[src/rtl/bcd_to_bin_conv.sv]
// Sequential packed-BCD to binary converter using reverse double-dabble.
// One result bit is recovered per clock; start/busy/done handshake.
module bcd_to_bin_conv #(
    parameter int unsigned DIGITS = 3,
    parameter int unsigned BIN_W  = 10
) (
    input  logic                  clk_50MHz,
    input  logic                  reset,
    input  logic                  start,
    input  logic [4*DIGITS-1:0]   bcd_in,
    output logic [BIN_W-1:0]      bin_out,
    output logic                  busy,
    output logic                  done,
    output logic                  err
);

    localparam int unsigned BCD_W  = 4 * DIGITS;
    localparam int unsigned WORK_W = BCD_W + BIN_W;
    localparam int unsigned CNT_W  = $clog2(BIN_W + 1);
    localparam logic [CNT_W-1:0] CNT_LAST = CNT_W'(BIN_W - 1);

    typedef enum logic [1:0] {
        StIdle,
        StShift,
        StDone
    } state_e;

    state_e              state_q, state_d;
    logic [WORK_W-1:0]   work_q;
    logic [CNT_W-1:0]    cnt_q;
    logic                err_pend_q;
    logic [BIN_W-1:0]    bin_hold_q;
    logic                err_hold_q;
    logic [BIN_W-1:0]    result;

    function automatic logic any_invalid(input logic [BCD_W-1:0] v);
        logic bad;
        bad = 1'b0;
        for (int unsigned i = 0; i < DIGITS; i++) begin
            if (v[4*i +: 4] > 4'd9) begin
                bad = 1'b1;
            end
        end
        return bad;
    endfunction

    // Shift right, then pull each BCD digit back from 8..15 by 3 (no inter-digit carry).
    function automatic logic [WORK_W-1:0] shift_adjust(input logic [WORK_W-1:0] w);
        logic [WORK_W-1:0] s;
        s = w >> 1;
        for (int unsigned i = 0; i < DIGITS; i++) begin
            if (s[BIN_W + 4*i +: 4] >= 4'd8) begin
                s[BIN_W + 4*i +: 4] = s[BIN_W + 4*i +: 4] - 4'd3;
            end
        end
        return s;
    endfunction

    always_ff @(posedge clk_50MHz or posedge reset) begin
        if (reset) begin
            state_q <= StIdle;
        end else begin
            state_q <= state_d;
        end
    end

    always_comb begin
        state_d = state_q;
        unique case (state_q)
            StIdle: begin
                if (start) begin
                    state_d = StShift;
                end
            end
            StShift: begin
                // An invalid capture spends one busy cycle here without shifting.
                if (err_pend_q || (cnt_q == CNT_LAST)) begin
                    state_d = StDone;
                end
            end
            StDone: begin
                state_d = StIdle;
            end
            default: begin
                state_d = StIdle;
            end
        endcase
    end

    always_ff @(posedge clk_50MHz or posedge reset) begin
        if (reset) begin
            work_q     <= '0;
            cnt_q      <= '0;
            err_pend_q <= 1'b0;
            bin_hold_q <= '0;
            err_hold_q <= 1'b0;
        end else begin
            unique case (state_q)
                StIdle: begin
                    if (start) begin
                        work_q     <= {bcd_in, {BIN_W{1'b0}}};
                        cnt_q      <= '0;
                        err_pend_q <= any_invalid(bcd_in);
                    end
                end
                StShift: begin
                    if (!err_pend_q) begin
                        work_q <= shift_adjust(work_q);
                        cnt_q  <= cnt_q + CNT_W'(1);
                    end
                end
                StDone: begin
                    bin_hold_q <= result;
                    err_hold_q <= err_pend_q;
                end
                default: begin
                    work_q <= work_q;
                end
            endcase
        end
    end

    assign result = err_pend_q ? '0 : work_q[BIN_W-1:0];

    always_comb begin
        busy    = 1'b0;
        done    = 1'b0;
        bin_out = bin_hold_q;
        err     = err_hold_q;
        unique case (state_q)
            StShift: begin
                busy = 1'b1;
            end
            StDone: begin
                done    = 1'b1;
                bin_out = result;
                err     = err_pend_q;
            end
            default: begin
                busy = 1'b0;
            end
        endcase
    end

endmodule

[config.mk]
export PLATFORM = ihp-sg13g2
export DESIGN_NAME = bcd_to_bin_conv
export DESIGN_NICKNAME = d
export VERILOG_FILES = /design/src/rtl/bcd_to_bin_conv.sv
export SDC_FILE = /design/constraint.sdc
export NUM_CORES = 1
export LEC_CHECK = 0
export ABC_AREA = 0
export BUFFER_PORTS_ARGS = -buffer_cell sg13g2_buf_2
export CORE_MARGIN = 22
export CORE_UTILIZATION = 47
export CTS_BUF_LIST = sg13g2_buf_4 sg13g2_buf_8 sg13g2_buf_16
export DETAILED_ROUTE_END_ITERATION = 8
export MAX_ROUTING_LAYER = Metal4
export PLACE_DENSITY_LB_ADDON = 0.08
export SYNTH_ARGS = -nofsm -noshare
export SYNTH_HDL_FRONTEND = slang
export SYNTH_SLANG_ARGS = --single-unit
export TNS_END_PERCENT = 100
[constraint.sdc]
create_clock -name clk_50MHz -period 3.3 [get_ports clk_50MHz]
set_input_delay 0.495 -clock clk_50MHz [delete_from_list [all_inputs] [get_ports clk_50MHz]]
set_output_delay 0.495 -clock clk_50MHz [all_outputs]
set_load 0.05 [all_outputs]
# ---- Word level (Yosys, flattened, before mapping)
# Cells that the tools add are included.
dict set report classes {
  add_sub_neg 4
  magnitude_cmp 6
  n_eq_ne 6
  n_mux 20
  n_reduce_logical 6
}
# op n
set op_table {}
lappend op_table {{$mux W22} 2}
lappend op_table {{$pmux W22 S2} 1}
lappend op_table {{$mux W10} 2}
lappend op_table {{$mux W4} 5}
lappend op_table {{$gt A4 B4 Y1 const B} 3}
lappend op_table {{$ge A4 B4 Y1 const B} 2}
lappend op_table {{$pmux W4 S2} 1}
lappend op_table {{$sub A4 B2 Y4 const B} 2}
lappend op_table {{$mux W1} 6}
lappend op_table {{$ne A2 B2 Y1 const B} 3}
lappend op_table {{$add A4 B1 Y4 const B} 1}
lappend op_table {{$eq A4 B4 Y1 const B} 1}
lappend op_table {{$ge A3 B4 Y1 const B} 1}
lappend op_table {{$mux W2} 2}
lappend op_table {{$pmux W2 S2} 1}
lappend op_table {{$reduce_and A2 Y1} 2}
lappend op_table {{$sub A3 B2 Y4 const B} 1}
lappend op_table {{$reduce_and A3 Y1} 1}
lappend op_table {{$eq A2 B1 Y1 const B} 1}
lappend op_table {{$eq A2 B2 Y1 const B} 1}
lappend op_table {{$logic_not A2 Y1} 1}
lappend op_table {{$reduce_bool A2 Y1} 1}
lappend op_table {{$logic_or A1 B1 Y1} 1}
dict set report totals {
  register_bits 40
  inputBits 15
  wordCells 48
}

# ---- Logic depth before layout (Yosys ltp)
# Gate-level depths: netlist (run 1).
dict set report depth {
  word_depth 4
  ltp_mapped 6
  depth_no_buf 5
}

# ---- Worst setup path after synthesis (run 1)
# Ideal clock, no wire load.
dict set report synth_timing {
  path_type {flip-flop to output port}
  from {register state_q[0]}
  to {output port bin_out[0]}
  arrival_ns 0.945
  setup_slack_ns 1.860
  path_stages_with_launch 4
  path_buffers 1
  cell_sequence {dfrbpq_1 -> nand2b_1 -> buf_1 -> o21ai_1}
}
dict set report synth_between {
  elab_chain_len 2
}
# element line
set synth_lines {}
lappend synth_lines {{start, declared} 28} ;# state_e state_q, state_d;
lappend synth_lines {{start signal, assigned} 61} ;# state_q <= StIdle;
lappend synth_lines {{start signal, assigned} 63} ;# state_q <= state_d;
lappend synth_lines {{$eq A2 B2 Y1} 130} ;# unique case (state_q)
lappend synth_lines {{$mux W10} -}
lappend synth_lines {{end, declared} 11} ;# output logic [BIN_W-1:0] bin_out,
# Every way passes these cells.

# ---- Worst setup path after layout (run 1)
dict set report layout_timing {
  from {register state_q[0]}
  to {output port err}
}
dict set report layout_between {
  elab_chain_len 2
}
# element line
set layout_lines {}
lappend layout_lines {{$eq A2 B2 Y1} 130}
lappend layout_lines {{$mux W1} -}
lappend layout_lines {{end, declared} 14} ;# output logic err
# Every way passes these cells.

==> impl.org, run 1 <==
** Flow run
- Maximum capacitance violations :: 0

** Placement
- Buffers placed on the I/O ports in this run total 27.
- Routability-driven placement finished with a final weighted congestion of 0.6176.
- Estimated wirelength of the detail-placed design :: 4431 µm

** Cells and area
- Relative to the synthesized area, the layout overhead comes to 11.37%.
- Leaving out fill and tap cells, the most frequent cells in the layout are 40 x sg13g2_dfrbpq_1, 39 x sg13g2_nand2_1, 32 x sg13g2_o21ai_1.
- Leaving out fill and tap cells, the most frequent cell in the layout is sg13g2_dfrbpq_1.
- Share of layout cells above drive strength 1 :: 15.23%
- Number of antenna cells inserted :: 0
- After the last flow step, the layout net total stands at 260.

** Global routing
- Global routing finished with a remaining overflow of 0.
- Entering global routing, the biggest net connects 9 pins.
- The number of global-route vias before repair was 1572.
- Initial antenna violation count :: 0
- The first global-routing pass estimated 9295 µm of wire.
- Global-route usage over all layers :: 6.825%

** Synth
- Among all flip-flop cells after synthesis, the most frequent one is sg13g2_dfrbpq_1.
- Sequential element share of the synthesized area :: 56.88%
- Instance count of the mapped netlist :: 200
- The average instance in the mapped netlist occupies 17.23 µm².
- The synthesized netlist occupies a cell area of 0.003446 mm².
- Synthesized flop and latch total :: 40
- For this run, the number of Yosys warnings is 1.
- In this run, distinct cell masters in the synthesized netlist total 23.
- The number of nets in the synthesized netlist is 215.

** Routing
- Dividing the detail-routed via count by the number of cells gives 6.074.
- Drt pass-1 iters :: 4
- The routed design has 5724 µm of wire.
- Number of nets with antenna violations after detailed routing :: 0
- DR vias :: 1476
- In the routed design, unresolved DRC markers number 0.
- Detailed Route Iter0 Violations :: 61
- Average wire per cell in the routed design :: 23.56 µm

** Timing
- Max_slew headroom :: 87.92%
- Clock Skew :: 0.003129 ns
- Setup repair after global routing left no endpoint under its margin.
- The max-fanout violation count was 0.
- Final TNS setup :: 0 ns
- Subtracting the final worst setup slack from the clock period gives 1.788 ns.
- Highest Clock Rate :: 0.5594 GHz
- The final critical path takes up 54.17% of the cycle.
- Tightest hold margin :: 0.2905 ns
- Final Max Slew Viols :: 0
- Hold violation count in the final report :: 0
- Setup violations remaining at the end of the flow were counted as 0.
- Worst Max-Slew Pin Slew :: 0.3030 ns

** Die
- Standard cell core area :: 0.007105 mm²
- The die is 129.6 µm wide.
- The flow inserted 0 tap cells.
- The initial utilization of the core area, before any placement, comes to 48.49%.
- Number of placed I/O pins :: 28
- The floorplan step set the die height to 129.6 µm.
- # rows :: 22
- Die Outline Area :: 0.01680 mm²

** Critical path
- STA puts the critical path data arrival time at 1.29 ns.
- Launching element type of the critical path :: register
- Critical setup path kind :: register to primary output
- The critical path starts at state_q[0]$_DFFE_PP0P_.
- The critical path ends at err.
- Reg2Reg Launch Point :: state_q[0]$_DFFE_PP0P_
- The worst register-to-register path has a depth of 8.
- Worst setup EP type :: primary output
- Endpoint of the worst register-to-register path :: work_q[2]$_DFFE_PP0P_
- Critical Path Fanout Max :: 8
- In this run the register-to-register setup slack is 1.76 ns.
- Required time worst endpoint :: 2.80 ns

** Pwr
- In this run the static leakage power is 220.1 nW.
- Per report_power, the clock group accounts for 13.7% of the total.
- Per report_power, the combinational group accounts for 26.9% of the total.
- Of the total power, the share spent switching nets is 26.69%.
- The analysis attributes to net switching a power of 394.4 µW.
- The internal power of the cells totals 1.083 mW.
- The worst-case IR drop observed on VDD is 3.278 mV.
- Sequential cells account for 59.5% of the total power.
- Power, Total :: 1.477 mW
- In this run the power density over the cells is 385.0 mW/mm².

** Clock network
- In this run the clock root is driven by a sg13g2_buf_4.
- Clock transition at the registers of the reported paths :: 0.04 ns
- CTS HTree Levels :: 3
- Clock buffer count from CTS :: 9
- TritonCTS built the clock tree.
- Buffers from clock root to sink, at most :: 2
- Count of cells resized by post-cts repair :: 0
- Number of clock sinks seen by CTS :: 40
- Total of hold buffers inserted after clock tree synthesis :: 0
- Worst-skew pair later-pin latency :: 0.22 ns
- Post-CTS setup-driven buffer insertion count :: 0

** Min path
- The startpoint identified for the worst hold timing path is work_q[0]$_DFFE_PP0P_.
- The path class of the tightest hold or removal check is register to register.

** Status
- The run finished with clean final reports.
cells by family (layout without fill, tap and decap cells):
kind of cell	after synthesis	in the layout	synth area share (%)
flip-flops	40	40	56.88
buffers and inverters	19	62	4.529
multiplexers	8	8	4.213
AO/OA/AOI/OAI	55	55	15.16
XOR/XNOR	4	4	1.685
AND/OR/NAND/NOR	74	74	17.54
worst min path at each step:
stage	endpoint	slack (ns)	depth (start not counted)
2_1_floorplan	work_q[0]$_DFFE_PP0P_	0.26	2
3_3_place_gp	work_q[0]$_DFFE_PP0P_	0.28	2
3_5_place_dp	work_q[0]$_DFFE_PP0P_	0.28	2
4_1_cts	work_q[0]$_DFFE_PP0P_	0.29	2
5_1_grt	bin_hold_q[6]$_DFF_PP0_	0.31	2
6_report	work_q[0]$_DFFE_PP0P_	0.29	2
sequential cells by signal (all words and copies together), names as in the netlist:
name / flops
cnt_q: 4
err_hold_q: 1
state_q: 2
bin_hold_q: 10
work_q: 22
err_pend_q: 1
critical path: stages, from the launching register on:
cell and delay, ns:
sg13g2_dfrbpq_1 0.26, sg13g2_nand2b_1 0.14, sg13g2_buf_1 0.17, sg13g2_buf_1 0.17
sg13g2_mux2_1 0.19, sg13g2_buf_2 0.14
routing by layer:
metal   share of wire (%)  wire length [µm]  up-vias  track usage [%]
Metal5                  0                 0        -                -
Metal4                2.2               126        0                0
Metal3                 45              2582       26            7.982
Metal2                 53              3015      664            12.11
Metal1                  -                 -      786                -
synthesized netlist by cell type, types with 2 or more instances:
library cell / n / area share, %
sg13g2_inv_1: 9 / 1.4
sg13g2_or2_1: 2 / 0.53
sg13g2_dfrbpq_1: 40 / 57
sg13g2_mux2_1: 8 / 4.2
sg13g2_nor2_1: 8 / 1.7
sg13g2_buf_1: 3 / 0.63
sg13g2_nand2_1: 39 / 8.2
sg13g2_buf_4: 4 / 1.7
sg13g2_xor2_1: 3 / 1.3
sg13g2_or3_1: 2 / 0.74
sg13g2_a21oi_1: 13 / 3.4
sg13g2_a22oi_1: 7 / 2.2
sg13g2_buf_2: 3 / 0.79
sg13g2_a21o_1: 3 / 1.1
sg13g2_nand2b_1: 15 / 3.9
sg13g2_o21ai_1: 32 / 8.4
sg13g2_nand3_1: 2 / 0.53
sg13g2_nor2b_1: 2 / 0.53
power groups by stage:
| stage | registers (mW) | clock network (mW) | logic [mW] |
|---|---|---|---|
| 3_5_place_dp | 0.888 | 0 | 0.396 |
| 5_1_grt | 0.887 | 0.228 | 0.435 |
| 6_report | 0.878 | 0.202 | 0.397 |
| 2_1_floorplan | 0.872 | 0 | 0.325 |
| 4_1_cts | 0.879 | 0.210 | 0.400 |
| 3_3_place_gp | 0.883 | 0 | 0.388 |
through the flow:
| step | setup WS, ns | area [µm²] | instances | utilization, % |
|---|---|---|---|---|
| after global placement | 1.573 | 3707 | 234 | 52.17 |
| after global routing | 1.372 | 3837 | 243 | 54.01 |
| after CTS | 1.492 | 3837 | 243 | 54.01 |
| after detailed placement | 1.521 | 3707 | 234 | 52.17 |
| final | 1.512 | 3837 | 243 | 54.01 |
| after floorplan | 1.860 | 3446 | 200 | - |
area by class of cell:
cell class | instances | area (µm²)
timing repair buffer | 44 | 368.3
sequential | 40 | 1960
clock buffer | 9 | 130.6
inverter | 9 | 48.99
multi-input combinational | 141 | 1330
fill | 409 | 3268
Note: power is estimated with default switching activity, not from simulation.
==> run 2: changes to the inputs <==
--- a/config.mk
+++ b/config.mk
@@ -5,7 +5,7 @@
 export SDC_FILE = /design/constraint.sdc
 export NUM_CORES = 1
 export LEC_CHECK = 0
-export ABC_AREA = 0
+export ABC_AREA = 1
 export BUFFER_PORTS_ARGS = -buffer_cell sg13g2_buf_2
 export CORE_MARGIN = 22
 export CORE_UTILIZATION = 47
==> constraint.sdc (replaced) <==
create_clock -name clk_50MHz -period 1.4 [get_ports clk_50MHz]
set_input_delay 0.21 -clock clk_50MHz [delete_from_list [all_inputs] [get_ports clk_50MHz]]
set_output_delay 0.21 -clock clk_50MHz [all_outputs]
set_load 0.05 [all_outputs]
==> run 2 against run 1 <==
Net effect:
- synthesized cell count increased by 6.0%
- total power is 130% higher
- utilization increased by 1.3 points
- final cell count increased by 9.1%
- non-clock buffer count rose by 6
- sequential power up 130%
- sequential cell count unchanged
- clock-buffer cell count stayed put
- critical path type unchanged
- highest routed layer unchanged
==> impl.org, run 2 <==
** Status
- Run status: completed (unchanged).

** Clock network
- Cell chosen for the clock root :: sg13g2_buf_4 (unchanged)
- The number of sinks handled by clock tree synthesis is 40 (unchanged).
- CTS HTree Levels :: 3 (unchanged)
- Buffers from clock root to sink, at most :: 2 (unchanged)
- Clock tree from TritonCTS :: built (unchanged)
- The clock latency reported for the late side of the worst-skew pair came to 0.22 ns (about the same).
- Total of hold buffers inserted after clock tree synthesis :: 0 (unchanged)
- The clock transition time at the flip-flop clock pins of the worst setup and hold paths is 0.04 ns (about the same).
- Clock buffer count from CTS :: 9 (unchanged)

** Min path
- The worst min-delay path category was primary input to register (was register to register).

** Placement
- The sum of net half-perimeters after detailed placement came to 4769 µm (was 4431 µm).
- Post-DP Area :: 0.003727 mm² (was 0.003707 mm²)
- Final RePlAce weighted congestion :: 0.6091 (was 0.6176)
- The number of instances in the placed design came to 253 (was 234).
- PortBufs :: 27 (unchanged)

** Cells and area
- Largest Register :: work_q (unchanged)
- The count of fill cells added during filler insertion is 412 (was 409).
- Flip-flop count of the largest register, all copies and words added :: 22 (unchanged)
- The finished layout cell area is 0.003908 mm² (was 0.003837 mm²).
- Most frequent standard cell in the layout excluding fill and tap cells :: sg13g2_dfrbpq_1 (unchanged)
- Share of layout cells above drive strength 1 :: 21.13% (was 15.23%)
- The sequential standard cell area is 0.001963 mm² (was 0.001960 mm²).
- Final Non-Filler Cells :: 265 (was 243)
- The multi-input gate area in the final layout is 0.001217 mm² (was 0.001330 mm²).
- Final net count :: 282 (was 260)
- The antenna diode instance count was 0 (unchanged).
- The final core utilization came to 55.32% (was 54.01%).
- Commonest cells after routing, fill and taps aside: 38 x sg13g2_dfrbpq_1, 34 x sg13g2_nand2_1, 31 x sg13g2_o21ai_1 (was 40 x sg13g2_dfrbpq_1, 39 x sg13g2_nand2_1, 32 x sg13g2_o21ai_1).
- Largest registers in the final layout :: work_q (22), bin_hold_q (10), cnt_q (4) (unchanged)
- Layout-stage area growth over the synthesis result :: 13.91% (was 11.37%)

** Critical path
- Largest delay contributor family on the critical path :: buffers and inverters (unchanged)
- Critical Path Fanout Max :: 8 (unchanged)
- The worst setup slack for register-to-register paths was 0.37 ns (was 1.76 ns).
- The kind of capture point of the worst setup path was a primary output (unchanged).
- Reg2Reg Launch Point :: state_q[0]$_DFFE_PP0P_ (unchanged)
- Required time worst endpoint :: 1.19 ns (was 2.80 ns)
- The launching element type of the critical path is a register (unchanged).
- Worst path buffer plus inverter count :: 5 (was 3)
- Cells along the critical path: inv_2, nor2_2, inv_2, nor2_2, inv_2, buf_4, o21ai_1, buf_2 (was nand2b_1, buf_1, buf_1, mux2_1, buf_2).
- The cell type with the highest occurrence count on the critical path was sg13g2_inv_2 (was sg13g2_buf_1).
- Capture point of the critical path :: bin_out[2] (was err)
- The depth of the worst register-to-register path is 7 (was 8).
- The depth of the critical timing path with buffers and inverters included was 8 (was 5).
- The beginning of the critical path was state_q[1]$_DFFE_PP0P_ (was state_q[0]$_DFFE_PP0P_).
- Critical Path AT :: 1.09 ns (was 1.29 ns)
- Largest stage delay on the critical path :: 0.20 ns (was 0.26 ns)
- Cell with the largest stage delay on the worst path :: sg13g2_dfrbpq_2 (was sg13g2_dfrbpq_1)
- The type of the setup path with the least slack was register to primary output (unchanged).
- The capturing point of the worst reg2reg path is work_q[20]$_DFFE_PP0P_ (was work_q[2]$_DFFE_PP0P_).

** Synth
- The count of unique library cells instantiated by Yosys was 22 (was 23).
- Most frequent cells after synthesis: 40 x sg13g2_dfrbpq_1, 34 x sg13g2_nand2_1, 31 x sg13g2_o21ai_1 (was 40 x sg13g2_dfrbpq_1, 39 x sg13g2_nand2_1, 32 x sg13g2_o21ai_1).
- Synth top area cells: sg13g2_dfrbpq_1 57%, sg13g2_o21ai_1 8.2%, sg13g2_nand2_1 7.2% (was sg13g2_dfrbpq_1 57%, sg13g2_o21ai_1 8.4%, sg13g2_nand2_1 8.2%).
- The post-synthesis cell count came to 212 (was 200).
- Synthesized flop and latch total :: 40 (unchanged)
- Proportion of netlist area held by the largest area contributor :: 57.11% (was 56.88%)
- The post-synth design cell area was 0.003431 mm² (was 0.003446 mm²).
- Predominant post-synthesis flop cell :: sg13g2_dfrbpq_1 (unchanged)
- The biggest area consumer among synthesized cells is sg13g2_dfrbpq_1 (unchanged).
- The sequential fraction of the synthesis area was 57.11% (was 56.88%).
- Mean Syn Cell Area :: 16.18 µm² (was 17.23 µm²)
- The most frequently used cell type in the post-synthesis netlist is sg13g2_dfrbpq_1 (unchanged).
- The net count of the mapped netlist came to 227 (was 215).
- The number of synthesis warnings was 1 (unchanged).

** Routing
- Post-detailed-route DRC marker count :: 0 (unchanged)
- Drt pass-1 iters :: 4 (unchanged)
- The post-route antenna net violation count came to 0 (unchanged).
- Detailed Route Iter0 Violations :: 53 (was 61)
- Via-to-Cell Ratio :: 5.974 (was 6.074)
- DR vias :: 1583 (was 1476)
- Average wire per cell in the routed design :: 23.24 µm (was 23.56 µm)
- WL final :: 6158 µm (was 5724 µm)

** Pwr
- Peak supply drop :: 4.936 mV (was 3.278 mV)
- The total power density per cell area came to 864.6 mW/mm² (was 385.0 mW/mm²).
- The post-route total power came to 3.379 mW (was 1.477 mW).
- The standby leakage power was 212.5 nW (was 220.1 nW).

** Timing
- Max-fanout violation count :: 0 (unchanged)
- The count of endpoints failing setup in the final report is 0 (unchanged).
- The worst-case headroom to the max-slew limit came to 87.75% (was 87.92%).
- The worst clock skew was 0.004261 ns (was 0.003129 ns).
- The final max-slew violation count came to 0 (unchanged).
- Tmin final :: 1.301 ns
- After layout, the worst path uses 92.91% of the clock period.
- The measured slew at the worst slew-check pin is 0.3072 ns (was 0.3030 ns).
- The final hold violation count is 0 (unchanged).
- Highest Clock Rate :: 0.7688 GHz

** Global routing
- The overall global routing resource usage is 7.605% (was 6.825%).
- The number of antenna violations at the first check in global routing is 0 (unchanged).
- Number of global-route vias before repair :: 1652 (was 1572)
- The first-pass GRT wire length is 10000 µm (was 9295 µm).
- Largest net degree at the start of global routing :: 9 (unchanged)
- The global route total overflow was 0 (unchanged).

** Die
- Die Outline Area :: 0.01675 mm² (was 0.01680 mm²)
- The area of the placeable core is 0.007065 mm² (was 0.007105 mm²).
- Number of well-tap cells placed :: 0 (unchanged)
- The effective utilization at floorplan was 48.56% (was 48.49%).
- The horizontal extent of the die is 129.4 µm (was 129.6 µm).
- The total I/O pin count came to 28 (unchanged).
- The vertical die dimension is 129.4 µm (was 129.6 µm).
- The number of rows in the core area came to 22 (unchanged).

** Flow run
- Maximum capacitance violations :: 0 (unchanged)
[run 2: through the flow]
stage                TNS (ns)  hold slack (ns)  setup WS, ns
detailed placement          0           0.2834        0.2013
finish                      0           0.1665       0.09923
global placement            0           0.2759        0.2498
CTS                         0           0.1610      0.008945
floorplan                   0           0.2708       0.01813
global route        -0.002176           0.1561     -0.002176
[run 2: per-layer routing]
layer | routed length [µm] | GRT usage, % | share of wire [%]
Metal5 | 0 | - | 0
Metal4 | 82 | 0 | 1.3
Metal3 | 2792 | 8.782 | 45
Metal2 | 3283 | 13.65 | 53
[run 2: tightest hold or removal path, stage by stage]
cell,delay (ns)
sg13g2_buf_2,0.06
sg13g2_nand2_1,0.04
sg13g2_o21ai_1,0.04
[run 2: logic make-up (layout without fill, tap and decap cells)]
logic type,Yosys count,count (layout),share of synthesized area (%)
flip-flops,40,40,57.11
AND/OR/NAND/NOR,86,86,20.89
XOR/XNOR,1,1,0.4231
AO/OA/AOI/OAI,52,52,13.96
buffers and inverters,33,86,7.615
[run 2: cell type report]
type	count	area share [%]
clock buffer	9	3.343
inverter	27	3.946
multi-input combinational	139	31.15
sequential	40	50.23
timing repair buffer	50	11.33
[run 2: worst min-delay path by stage]
stage	cells after the start	end	from	slack (ns)
after floorplan	2	work_q[0]$_DFFE_PP0P_	work_q[1]$_DFFE_PP0P_	0.27
after global placement	2	work_q[0]$_DFFE_PP0P_	work_q[1]$_DFFE_PP0P_	0.28
after detailed placement	2	work_q[4]$_DFFE_PP0P_	work_q[5]$_DFFE_PP0P_	0.28
after CTS	3	work_q[21]$_DFFE_PP0P_	bcd_in[11]	0.16
after global routing	3	work_q[21]$_DFFE_PP0P_	bcd_in[11]	0.16
final	3	work_q[21]$_DFFE_PP0P_	bcd_in[11]	0.17
[run 2: timing repair]
action                                 in CTS  in global routing
setup endpoints to repair                   8                  8
gates resized for setup                     2                  6
setup buffers                               1                  2
endpoints found under the hold margin       0                  0
pin swaps                                   1                  2
[run 2: power by group]
group | internal [mW] | switching, mW
registers | 1.91 | 0.147
clock network | 0.236 | 0.247
logic | 0.276 | 0.559
==> run 3: changes to the inputs <==
--- a/config.mk
+++ b/config.mk
@@ -10,9 +10,10 @@
 export CORE_MARGIN = 22
 export CORE_UTILIZATION = 47
 export CTS_BUF_LIST = sg13g2_buf_4 sg13g2_buf_8 sg13g2_buf_16
+export CTS_CLUSTER_DIAMETER = 80
 export DETAILED_ROUTE_END_ITERATION = 8
 export MAX_ROUTING_LAYER = Metal4
-export PLACE_DENSITY_LB_ADDON = 0.08
+export PLACE_DENSITY = 0.72
 export SYNTH_ARGS = -nofsm -noshare
 export SYNTH_HDL_FRONTEND = slang
 export SYNTH_SLANG_ARGS = --single-unit
==> run 3 against run 2 <==
Net effect:
- final cell count up 1.5%
- critical path depth unchanged
- first-iteration DRC count up 43%
- clock skew about the same
- fmax down 2.4%
- total power up 0.20%
- die area unchanged
- global-route usage up 0.24 points
- critical path type unchanged
- largest power group unchanged
==> impl.org, run 3 (synthesis results as in run 2) <==
** Cells and area
- The final cell count without fillers is 269 (was 265).
- The flip-flop count of the largest register after layout is 22 (unchanged).
- The sequential standard cell area was 0.001963 mm² (unchanged).
- Commonest cells after routing, fill and taps aside: 38 x sg13g2_dfrbpq_1, 34 x sg13g2_nand2_1, 31 x sg13g2_o21ai_1 (unchanged).
- Final net count :: 286 (was 282)
- The synthesis-to-layout area growth is 15.34% (was 13.91%).
- The antenna diode instance count was 0 (unchanged).
- Layout Cell Area excl Fill :: 0.003957 mm² (was 0.003908 mm²)
- Largest registers in the final layout :: work_q (22), bin_hold_q (10), cnt_q (4) (unchanged)
- The leading cell type in the layout, fill and taps excluded was sg13g2_dfrbpq_1 (unchanged).
- Largest Register :: work_q (unchanged)
- Share of layout cells above drive strength 1 :: 19.70% (was 21.13%)
- Area used by multi-input combinational logic :: 0.001217 mm² (unchanged)
- The count of fill cells added during filler insertion came to 386 (was 412).

** Critical path
- The startpoint of the lowest-slack register-to-register path is state_q[1]$_DFFE_PP0P_ (was state_q[0]$_DFFE_PP0P_).
- The required time at the endpoint of the critical path came to 1.19 ns (about the same).
- Launching element type of the critical path :: register (unchanged)
- The depth of the worst register-to-register path came to 13 (was 7).
- Critical Path AT :: 1.12 ns (was 1.09 ns)
- The worst setup slack for register-to-register paths is 0.15 ns (was 0.37 ns).
- The kind of capture point of the worst setup path was a primary output (unchanged).
- The capturing point of the worst reg2reg path was bin_hold_q[9]$_DFF_PP0_ (was work_q[20]$_DFFE_PP0P_).
- The maximum fanout along the worst path was 8 (unchanged).
- The type of the setup path with the least slack is register to primary output (unchanged).

** Routing
- Via-to-Cell Ratio :: 5.885 (was 5.974)
- The number of violations reported at the end of detailed-routing iteration 0 was 76 (was 53).
- The routed wire length per instance came to 23.45 µm (was 23.24 µm).
- The post-route antenna net violation count is 0 (unchanged).
- DR vias :: 1583 (unchanged)
- The post-detailed-route DRC marker count was 0 (unchanged).
- Drt pass-1 iters :: 4 (unchanged)
- WL final :: 6308 µm (was 6158 µm)

** Die
- The area of the placeable core was 0.007065 mm² (unchanged).
- Die extent in x :: 129.4 µm (unchanged)
- The effective utilization at floorplan was 48.56% (unchanged).
- The total I/O pin count is 28 (unchanged).
- The well-tap cell count came to 0 (unchanged).
- Die extent in y :: 129.4 µm (unchanged)
- The full die area came to 0.01675 mm² (unchanged).
- The number of rows in the core area was 22 (unchanged).

** Global routing
- The global route total overflow was 0 (unchanged).
- The number of global-route vias before repair came to 1644 (was 1652).
- Initial antenna violation count :: 0 (unchanged)
- The first-pass GRT wire length came to 10090 µm (was 10000 µm).
- The largest net degree at the start of global routing came to 9 (unchanged).
- The overall global routing resource usage is 7.849% (was 7.605%).

** Placement
- PortBufs :: 27 (unchanged)
- Post-placement cell count :: 251 (was 253)
- The total cell area at the placement stage is 0.003709 mm² (was 0.003727 mm²).
- The pre-CTS worst setup slack came to 0.1995 ns (was 0.2013 ns).
- Final RePlAce weighted congestion :: 0.6082 (was 0.6091)
- The sum of net half-perimeters after detailed placement is 4770 µm (was 4769 µm).

** Pwr
- Power per cell area :: 855.5 mW/mm² (was 864.6 mW/mm²)
- Power, Total :: 3.385 mW (was 3.379 mW)
- The standby leakage power was 214.8 nW (was 212.5 nW).
- The largest voltage drop on the vdd net came to 11.96 mV (was 4.936 mV).

** Timing
- The final max-slew violation count was 0 (unchanged).
- The count of endpoints failing setup in the final report was 0 (unchanged).
- Final clock period utilization by the worst path :: 95.21% (was 92.91%)
- Hold violation count in the final report :: 0 (unchanged)
- The worst clock skew came to 0.004648 ns (was 0.004261 ns).
- Highest Clock Rate :: 0.7502 GHz (was 0.7688 GHz)
- Max-fanout violation count :: 0 (unchanged)
- Max_slew headroom :: 88.71% (was 87.75%)
- The measured slew at the worst slew-check pin was 0.2832 ns (was 0.3072 ns).
- The post-layout worst setup margin was 0.06705 ns (was 0.09923 ns).
- The final critical delay including setup and external delays was 1.333 ns (was 1.301 ns).

** Min path
- Number of stages on the worst hold path :: 3 (unchanged)
- The critical hold path startpoint is bcd_in[11] (unchanged).
- Hold Crit Class :: primary input to register (unchanged)
- Worst-case hold path end point :: work_q[21]$_DFFE_PP0P_ (unchanged)

** Flow run
- The count of max-cap constraint violations came to 0 (unchanged).

** Clock network
- The clock latency reported for the late side of the worst-skew pair was 0.23 ns (was 0.22 ns).
- The post-cts hold buffer count was 0 (unchanged).
- Clock tree from TritonCTS :: built (unchanged)
- Cell chosen for the clock root :: sg13g2_buf_4 (unchanged)
- The clock transition time at the flip-flop clock pins of the worst setup and hold paths came to 0.04 ns (about the same).
- Buffers from clock root to sink, at most :: 2 (unchanged)
- Number of clock sinks seen by CTS :: 40 (unchanged)
- Clock buffer count from CTS :: 9 (unchanged)
- CTS HTree Levels :: 3 (unchanged)

** Status
- Run status :: completed (unchanged)
-- run 3: cell types whose count changed in the layout (fill, tap and decap cells not counted) --
| cell | before | now |
|---|---|---|
| sg13g2_buf_8 | 0 | 1 |
| sg13g2_buf_2 | 28 | 22 |
| sg13g2_buf_4 | 13 | 15 |
| sg13g2_buf_1 | 18 | 25 |
-- run 3: power breakdown --
group | internal [mW] | switching [mW]
clock | 0.235 | 0.251
sequential | 1.91 | 0.145
combinational | 0.283 | 0.557
-- run 3: repair_timing --
item                       in CTS  in global routing
pin swaps                       1                  3
setup endpoints to repair       8                  9
gates resized for setup         8                  3
setup buffers                   7                  3
-- run 3: cell type report --
cell class	count	share of cell area, %
timing repair buffer	54	12.43
multi-input combinational	139	30.77
sequential	40	49.61
clock buffer	9	3.301
inverter	27	3.897
-- run 3: worst max path at each step --
stage | slack [ns] | to | from | depth (start not counted)
after floorplan | 0.02 | bin_hold_q[0]$_DFF_PP0_ | state_q[1]$_DFFE_PP0P_ | 6
after global placement | 0.27 | bin_out[3] | state_q[1]$_DFFE_PP0P_ | 8
after detailed placement | 0.20 | bin_out[9] | state_q[1]$_DFFE_PP0P_ | 8
after CTS | 0.02 | bin_out[9] | state_q[1]$_DFFE_PP0P_ | 8
after global routing | -0.01 | bin_out[7] | state_q[1]$_DFFE_PP0P_ | 8
final | 0.07 | bin_out[2] | state_q[1]$_DFFE_PP0P_ | 8
-- run 3: worst max-delay path: stages (launching register included) --
cell and delay [ns]:
sg13g2_dfrbpq_2 0.19, sg13g2_inv_2 0.04, sg13g2_nor2_2 0.07, sg13g2_inv_2 0.07, sg13g2_nor2_2 0.08, sg13g2_inv_2 0.05
sg13g2_buf_8 0.09, sg13g2_o21ai_1 0.13, sg13g2_buf_4 0.17
-- run 3: metrics by stage --
| step | utilization, % | TNS [ns] | hold WS, ns |
|---|---|---|---|
| floorplan | - | 0 | 0.2708 |
| global placement | 52.49 | 0 | 0.2744 |
| detailed placement | 52.49 | 0 | 0.2791 |
| CTS | 55.57 | 0 | 0.1681 |
| global route | 56.01 | -0.02404 | 0.1633 |
| finish | 56.01 | 0 | 0.1687 |
-- run 3: layer usage --
| layer | wire (µm) | share of wire [%] | global-route usage [%] |
|---|---|---|---|
| Metal4 | 40 | 0.63 | 0 |
| Metal5 | 0 | 0 | - |
| Metal3 | 2966 | 47 | 9.242 |
| Metal2 | 3302 | 52 | 13.86 |
